<file path="config.mk">
export PLATFORM = asap7
export DESIGN_NAME = bus_reader_373
export DESIGN_NICKNAME = d
export VERILOG_FILES = /design/src/rtl/bus_reader_373_pkg.sv /design/src/rtl/delay_counter.sv /design/src/rtl/bus_reader_373.sv
export SDC_FILE = /design/constraint.sdc
export NUM_CORES = 1
export LEC_CHECK = 0
export BUFFER_PORTS_ARGS = -buffer_cell BUFx2_ASAP7_75t_R
export CORE_UTILIZATION = 35
export CORNER = BC
export CTS_CLUSTER_SIZE = 16
export DETAILED_ROUTE_END_ITERATION = 10
export SLEW_MARGIN = 0
export SYNTH_ARGS = -nofsm -noshare
export SYNTH_HDL_FRONTEND = slang
export SYNTH_SLANG_ARGS = --single-unit
</file>
<file path="constraint.sdc">
# times in ps, capacitances in fF
create_clock -name clk -period 194 [get_ports clk]
set_clock_uncertainty 10 [all_clocks]
set_input_delay 19.4 -clock clk [delete_from_list [all_inputs] [get_ports clk]]
set_output_delay 19.4 -clock clk [all_outputs]
set_load 10 [all_outputs]
</file>
<file path="src/rtl/bus_reader_373_pkg.sv">
// Shared definitions for the '373 bus reader.
// Holds the controller state encoding, the default timing parameters
// (used by both the RTL and the testbench), and the helper that turns a
// source number into its active-low output-enable pattern.
package bus_reader_373_pkg;

    // Controller states.
    typedef enum logic [1:0] {
        ST_IDLE  = 2'd0,
        ST_DRIVE = 2'd1,
        ST_HOLD  = 2'd2,
        ST_GAP   = 2'd3
    } state_t;

    // Default timing: cycles a source is enabled before sampling, and the
    // idle gap with every source disabled after a completed read.
    localparam int DEF_SETTLE_CYCLES = 2;
    localparam int DEF_TURNAROUND    = 1;

    // Active-low enable pattern with only the selected source's bit low.
    function automatic logic [7:0] oe_for_addr(input logic [2:0] a);
        return ~(8'b0000_0001 << a);
    endfunction

endpackage

</file>
<file path="src/rtl/delay_counter.sv">
// delay_counter: 4-bit loadable down-counter with a zero flag.
// Ports:
//   clk        - system clock, rising edge
//   reset      - synchronous active-high reset, clears the count
//   load       - load load_value on this edge (wins over dec)
//   load_value - value to load
//   dec        - decrement on this edge; saturates at zero
//   zero       - count is currently zero
module delay_counter (
    input  logic       clk,
    input  logic       reset,
    input  logic       load,
    input  logic [3:0] load_value,
    input  logic       dec,
    output logic       zero
);

    logic [3:0] count_r;

    // Count register: reset, load, or saturating decrement.
    always_ff @(posedge clk) begin
        if (reset) begin
            count_r <= 4'd0;
        end else if (load) begin
            count_r <= load_value;
        end else if (dec && (count_r != 4'd0)) begin
            count_r <= count_r - 4'd1;
        end else begin
            count_r <= count_r;
        end
    end

    assign zero = (count_r == 4'd0);

endmodule

</file>
<file path="src/rtl/bus_reader_373.sv">
// bus_reader_373: reads one byte at a time from eight '373-style latches
// sharing a tristate bus. A request selects a source, its output enable is
// held low for SETTLE_CYCLES cycles, the bus is captured, and the result is
// held until acknowledged, followed by TURNAROUND idle cycles.
// Ports:
//   clk     - system clock, rising edge
//   reset   - synchronous active-high reset
//   req     - read request, accepted only while ready=1
//   addr    - source select, captured with req
//   ready   - controller idle, a request may be accepted
//   bus_in  - shared data bus
//   oe_n    - per-source active-low output enables
//   data    - last captured bus value
//   valid   - data holds a completed, unacknowledged read
//   ack     - consumer accepts data (only meaningful while valid=1)
module bus_reader_373
    import bus_reader_373_pkg::*;
#(
    parameter int SETTLE_CYCLES = DEF_SETTLE_CYCLES,
    parameter int TURNAROUND    = DEF_TURNAROUND
) (
    input  logic       clk,
    input  logic       reset,
    input  logic       req,
    input  logic [2:0] addr,
    output logic       ready,
    input  logic [7:0] bus_in,
    output logic [7:0] oe_n,
    output logic [7:0] data,
    output logic       valid,
    input  logic       ack
);

    // The shared counter is loaded with (cycles - 1): the state is left on
    // the edge where the counter already reads zero, so a load of N-1 gives
    // exactly N cycles in DRIVE or GAP.
    localparam logic [3:0] SETTLE_LOAD = 4'(SETTLE_CYCLES - 1);
    localparam logic [3:0] TURN_LOAD   = (TURNAROUND > 0) ? 4'(TURNAROUND - 1) : 4'd0;
    localparam bit         HAS_GAP     = (TURNAROUND > 0);

    state_t     state_r;
    logic       ready_r;
    logic [7:0] oe_n_r;
    logic [7:0] data_r;
    logic       valid_r;

    logic       cnt_load_s;
    logic [3:0] cnt_load_val_s;
    logic       cnt_dec_s;
    logic       cnt_zero_s;

    delay_counter u_delay_counter (
        .clk        (clk),
        .reset      (reset),
        .load       (cnt_load_s),
        .load_value (cnt_load_val_s),
        .dec        (cnt_dec_s),
        .zero       (cnt_zero_s)
    );

    // Counter control: load on entry to a timed state, count down inside it.
    always_comb begin
        cnt_load_s     = 1'b0;
        cnt_load_val_s = 4'd0;
        cnt_dec_s      = 1'b0;
        case (state_r)
            ST_IDLE: begin
                if (req) begin
                    cnt_load_s     = 1'b1;
                    cnt_load_val_s = SETTLE_LOAD;
                end else begin
                    cnt_load_s = 1'b0;
                end
            end
            ST_DRIVE: begin
                if (!cnt_zero_s) begin
                    cnt_dec_s = 1'b1;
                end else begin
                    cnt_dec_s = 1'b0;
                end
            end
            ST_HOLD: begin
                if (ack) begin
                    cnt_load_s     = 1'b1;
                    cnt_load_val_s = TURN_LOAD;
                end else begin
                    cnt_load_s = 1'b0;
                end
            end
            ST_GAP: begin
                if (!cnt_zero_s) begin
                    cnt_dec_s = 1'b1;
                end else begin
                    cnt_dec_s = 1'b0;
                end
            end
            default: begin
                cnt_load_s = 1'b0;
                cnt_dec_s  = 1'b0;
            end
        endcase
    end

    // Controller FSM with all outputs registered. The selected source is
    // kept only in decoded form (oe_n_r), so later addr changes have no effect.
    always_ff @(posedge clk) begin
        if (reset) begin
            state_r <= ST_IDLE;
            ready_r <= 1'b1;
            oe_n_r  <= 8'hFF;
            data_r  <= 8'h00;
            valid_r <= 1'b0;
        end else begin
            case (state_r)
                ST_IDLE: begin
                    if (req) begin
                        oe_n_r  <= oe_for_addr(addr);
                        ready_r <= 1'b0;
                        state_r <= ST_DRIVE;
                    end
                end
                ST_DRIVE: begin
                    if (cnt_zero_s) begin
                        data_r  <= bus_in;
                        valid_r <= 1'b1;
                        oe_n_r  <= 8'hFF;
                        state_r <= ST_HOLD;
                    end
                end
                ST_HOLD: begin
                    // ack can only be seen here, i.e. after valid is already high.
                    if (ack) begin
                        valid_r <= 1'b0;
                        if (HAS_GAP) begin
                            state_r <= ST_GAP;
                        end else begin
                            state_r <= ST_IDLE;
                            ready_r <= 1'b1;
                        end
                    end
                end
                ST_GAP: begin
                    if (cnt_zero_s) begin
                        state_r <= ST_IDLE;
                        ready_r <= 1'b1;
                    end
                end
                default: begin
                    state_r <= ST_IDLE;
                    ready_r <= 1'b1;
                    oe_n_r  <= 8'hFF;
                    valid_r <= 1'b0;
                end
            endcase
        end
    end

    assign ready = ready_r;
    assign oe_n  = oe_n_r;
    assign data  = data_r;
    assign valid = valid_r;

endmodule

</file>
# Word-level counts from Yosys, hierarchy flattened
# Index checks and enable logic that the tools add are counted.
[classes] addsub=1 multipliers=0 div_mod_pow=0 magnitude_cmp=0 n_eq_ne=7 shift=1 n_mux=22 n_bitwise=1 n_reduce_logical=14
[op_table] op="8-bit two-way mux" count=2
[op_table] op="8-bit one-hot mux with 2 select lines" count=1
[op_table] op="1-bit two-way mux" count=9
[op_table] op="3-bit AND reduction" count=3
[op_table] op="2-bit two-way mux" count=4
[op_table] op="4-bit two-way mux" count=2
[op_table] op="2-bit inequality test (second input constant)" count=4
[op_table] op="8-bit inverter" count=1
[op_table] op="2-bit one-hot mux with 4 select lines" count=1
[op_table] op="2-bit nonzero test" count=4
[op_table] op="1-bit by 3-bit << shifter with 8-bit output (first input constant)" count=1
[op_table] op="1-bit one-hot mux with 2 select lines" count=3
[op_table] op="2-bit == test (second input constant)" count=2
[op_table] op="4-bit logical NOT" count=1
[op_table] op="4-bit AND reduction" count=1
[op_table] op="4-bit nonzero test" count=1
[op_table] op="4-bit by 1-bit subtractor with 4-bit output (second input constant)" count=1
[op_table] op="2-bit by 1-bit == test with 1-bit output (second input constant)" count=1
[op_table] op="2-bit logical NOT" count=1
[op_table] op="2-bit AND reduction" count=1
[op_table] op="2-bit OR reduction" count=1
[op_table] op="1-bit logical AND" count=1
[word_totals] ff_bits=24 latchBits=0 mem_bits_rw=0 mem_bits_ro=0 input_bits=15 out_inout_bits=18 wordCells=52 n_memories=0

# Depth between registers and ports, before layout
[logic_depth] ltp_word=6 depth_mapped=5 ltp_nobuf=4

# Cells and area by module
# From an unflattened synthesis, not the netlist that was laid out.
[hier_totals] cells_unflattened=141 area_unflattened_um2=17.379
[modules_own_cells] mod="bus_reader_373" instances=1 cells_each=115 area_per_inst_um2=13.982 seq_area_each_um2=5.832
[modules_own_cells] mod="delay_counter" instances=1 cells_each=26 area_per_inst_um2=3.397 seq_area_each_um2=1.166

# Worst setup path before layout
# OpenSTA, ideal clock, no wires.
[synth_path] kind="register to register" start="register u_delay_counter.count_r[0]" end="register valid_r, in the netlist valid" setup_ps=15.3 arrival_ps=145.1 required_ps=168.7 slack_ps=23.6 stages_incl_launch_ff=6 synth_period_minus_slack_ps=170.4 path_cell_list="DFFHQNx1 -> AND4x2 -> NAND3x2 -> BUFx6f -> OA21x2 -> NOR2x2"
[synth_between] elab_chain_len=3
[synth_lines] item="start: declaration" line_no="delay_counter.sv:18" text="logic [3:0] count_r;"
[synth_lines] item="start signal: assignment" line_no="delay_counter.sv:25" text="count_r <= load_value;"
[synth_lines] item="start signal: assignment" line_no="delay_counter.sv:27" text="count_r <= count_r - 4'd1;"
[synth_lines] item="start signal: assignment" line_no="delay_counter.sv:29" text="count_r <= count_r;"
[synth_lines] item="4-bit logical NOT" line_no="delay_counter.sv:33" text="assign zero = (count_r == 4'd0);"
[synth_lines] item="2-bit inequality test (no line)"
[synth_lines] item="3-bit AND reduction (no line)"
[synth_lines] item="end signal: assignment" line_no="bus_reader_373.sv:112" text="valid_r <= 1'b0;"
[synth_lines] item="end signal: assignment" line_no="bus_reader_373.sv:125" text="valid_r <= 1'b1;"
[synth_lines] item="end signal: assignment" line_no="bus_reader_373.sv:133" text="valid_r <= 1'b0;"
[synth_lines] item="end: declaration" line_no="bus_reader_373.sv:45" text="logic valid_r;"
# Every way passes these cells.
# A chain may end at the register's enable or synchronous reset.

# Final worst setup path
[layout_path] start="register state_r[0]" end="register data_r[7], in the netlist data[7]"
[layout_between] elab_chain_len=2
[layout_lines] item="start: declaration" line_no="bus_reader_373.sv:41" text="state_t state_r;"
[layout_lines] item="start signal: assignment" line_no="bus_reader_373.sv:108" text="state_r <= ST_IDLE;"
[layout_lines] item="start signal: assignment" line_no="bus_reader_373.sv:119" text="state_r <= ST_DRIVE;"
[layout_lines] item="start signal: assignment" line_no="bus_reader_373.sv:127" text="state_r <= ST_HOLD;"
[layout_lines] item="2-bit by 1-bit == test with 1-bit output" line_no="bus_reader_373.sv:114" text="case (state_r)"
[layout_lines] item="2-bit AND reduction (no line)"
[layout_lines] item="end signal: assignment" line_no="bus_reader_373.sv:124" text="data_r <= bus_in;"
[layout_lines] item="end: declaration" line_no="bus_reader_373.sv:44" text="logic [7:0] data_r;"
# Every way passes these cells.

==> flow_metrics.tcl <==
set metrics [dict create \
    die_h_um 8.92 \
    crit_required_ps 211 \
    routabilityCongestion 0.503 \
    ir_drop_mv 4.90 \
    slew_headroom 0.787 \
    syn-instance-count 128 \
    drc 0 \
    finalCritPeriodShare 0.921 \
    cts.htree.levels 1 \
    via_count 1235 \
    grt_use_total 0.0485 \
    p_leak_nw 12.6 \
    initial_utilization 0.362 \
    synth_fa_ha_area_frac 0 \
    cts_made_buffers 3 \
    worstPathBufferInverterCount 1 \
    grt_pass1_vias 1209 \
    die_w_um 8.92 \
    cp_max_fo 18 \
    drv_cap 0 \
    synthXorXnorAreaFrac 0 \
    synth-compound-area-share 0.239 \
    grt_pass1_wl_um 508 \
    ys_seq_area_frac 0.418 \
    clock_latency_ps 35 \
    stdcell_count 219 \
    final_antenna_net_count 0 \
    syn_to_final_growth_pct 25.8 \
    insertedDiodeCount 0 \
    root_buffer "BUFx2" \
    grt_max_degree 23 \
    synth_cell_types 24 \
    power_density_nw_per_um2 24500 \
    core_um2 46.3 \
    path_clk_slew_ps 29 \
    dr.pass1.iters 3 \
    clockBufferDepth 2 \
    max_freq_mhz 5600 \
    synth_comb_area_leader "simple AND/OR/NAND/NOR gates" \
    regArea_um2 7.00 \
    report.final.slew_viol_count 0 \
    dr_wl_m3_um 136 \
    fin_nets 186 \
    drt-m2-wl_um 123 \
    final.min_clock_period_ps 179 \
    critPathLaunchType "register" \
    rows 25 \
    die_area_um2 79.5 \
    fill_cells 264 \
    yosys_warnings 1 \
    wl_um 297 \
    slowest_stage "DFFHQNx1" \
    crit_chain "INVx2, NAND3x2, OA211x2" \
    status "complete, no violations" \
    hold_viol 0 \
    syn_area_per_cell_um2 0.131 \
    grt_remaining_overflow 0 \
    synth_area_um2 16.8 \
    tns_ps 0 \
    synth-seq-cells 24 \
    route.m4.wl_um 22 \
    worst_setup_path_end_kind "register" \
    total_power_mw 0.515 \
    multi_input_area_um2 8.12 \
    hp-class "input port to register" \
    place_hpwl_um 225 \
    boundaryPins 33 \
    cts_resized 0 \
    slowest_delay_ps 61 \
    syn-num-nets 143 \
    drt_iter0_markers 31 \
    whs_ps 4.70 \
    cts_tree "built" \
    critPathArrivalTime_ps 196 \
    wl_per_cell_um 1.36 \
    rsz0062_at_grt "no" \
    layout_commonest_cell "BUFx2" \
    port_buffers 32 \
    drive_above_1_share 0.438 \
    setup_viol 0 \
    place_inst 207 \
    clock_sinks 24 \
    worst_slew_pin_slew_ps 68.0 \
    via_per_inst 5.64 \
    synth-simple-area-share 0.245 \
    layout_common_cells "44 x BUFx2, 24 x INVx1, 24 x DFFHQNx1" \
    crit_type "register to register" \
    path_delay_family "flip-flops" \
]
==> state kept, by name, indices dropped and copies added (netlist names) <==
register	flops
data	8
ready	1
oe_n	8
state_r	2
valid	1
u_delay_counter.count_r	4
==> synthesized netlist by cell type (all sizes together) <==
cell type | instances | area share
INV | 25 | 0.066
DFFHQN | 24 | 0.42
OR3 | 12 | 0.068
NAND2 | 11 | 0.057
OA21 | 9 | 0.055
OA211 | 8 | 0.056
OR4 | 7 | 0.043
AO21 | 6 | 0.031
AOI21 | 6 | 0.042
BUF | 5 | 0.031
OAI21 | 3 | 0.021
AND2 | 2 | 0.010
AND3 | 2 | 0.017
AND4 | 2 | 0.014
AOI211 | 2 | 0.021
AO31 | 1 | 0.014
NAND3 | 1 | 0.017
NOR2 | 1 | 0.0087
NOR3 | 1 | 0.0096
==> cells by family after synthesis <==
family,Yosys count
buffers and inverters,30
AND/OR/NAND/NOR,39
AO/OA/AOI/OAI,35
flip-flops,24
==> through the flow <==
step / area, µm² / utilization / setup slack [ps]
final: 21.1 / 0.455 / 15.3
after global routing: 21.1 / 0.455 / 6.18
after CTS: 21.1 / 0.455 / 16.0
after detailed placement: 20.2 / 0.436 / 14.3
after global placement: 20.2 / 0.436 / 19.4
after floorplan: 16.8 / - / 23.6
==> report_power, final <==
group | internal (mW) | switching (mW) | leakage (nW)
Clock | 0.0213 | 0.0534 | 0.130
Combinational | 0.0742 | 0.130 | 8.87
Sequential | 0.218 | 0.0181 | 3.59
==> worst reg2reg max path, delay by kind of cell (launching register included) <==
family                 cells  stage delay, ps
buffers and inverters      1              27
AOI/OAI and AO/OA          1              32
and+or+nand+nor            1              42
DFF                        1              61
==> routing by layer <==
layer | up-vias | share of wire | GRT usage
M1 | 515 | - | -
M2 | 634 | 0.41 | 0.116
M3 | 61 | 0.46 | 0.0864
M4 | 25 | 0.074 | 0.0157
M5 | 0 | 0.051 | 0.0181
M6 | 0 | 0 | 0
M7 | - | 0 | 0
==> timing repair <==
item                      4_1_cts  5_1_grt
setup buffers                   0        0
hold endpoints to repair        9        0
hold buffers                    9        0
==> final timing paths <==
path                         startpoint                    endpoint  slack [ps]  cells past startpoint
max                          state_r[0]                     data[7]          15                      3
min                           bus_in[7]                     data[7]           5                      3
max reg2reg                  state_r[0]                     data[7]          15                      3
min reg2reg  u_delay_counter.count_r[3]  u_delay_counter.count_r[3]          30                      1
==> layout make-up <==
type                            instances  share of cell area
Clock buffer                            3              0.0104
Inverter                               25              0.0526
Multi-Input combinational cell         74               0.385
Sequential cell                        24               0.332
Tap cell                               50              0.0692
Timing Repair Buffer                   43               0.150
No activity file was read; power rests on OpenSTA's default activity.
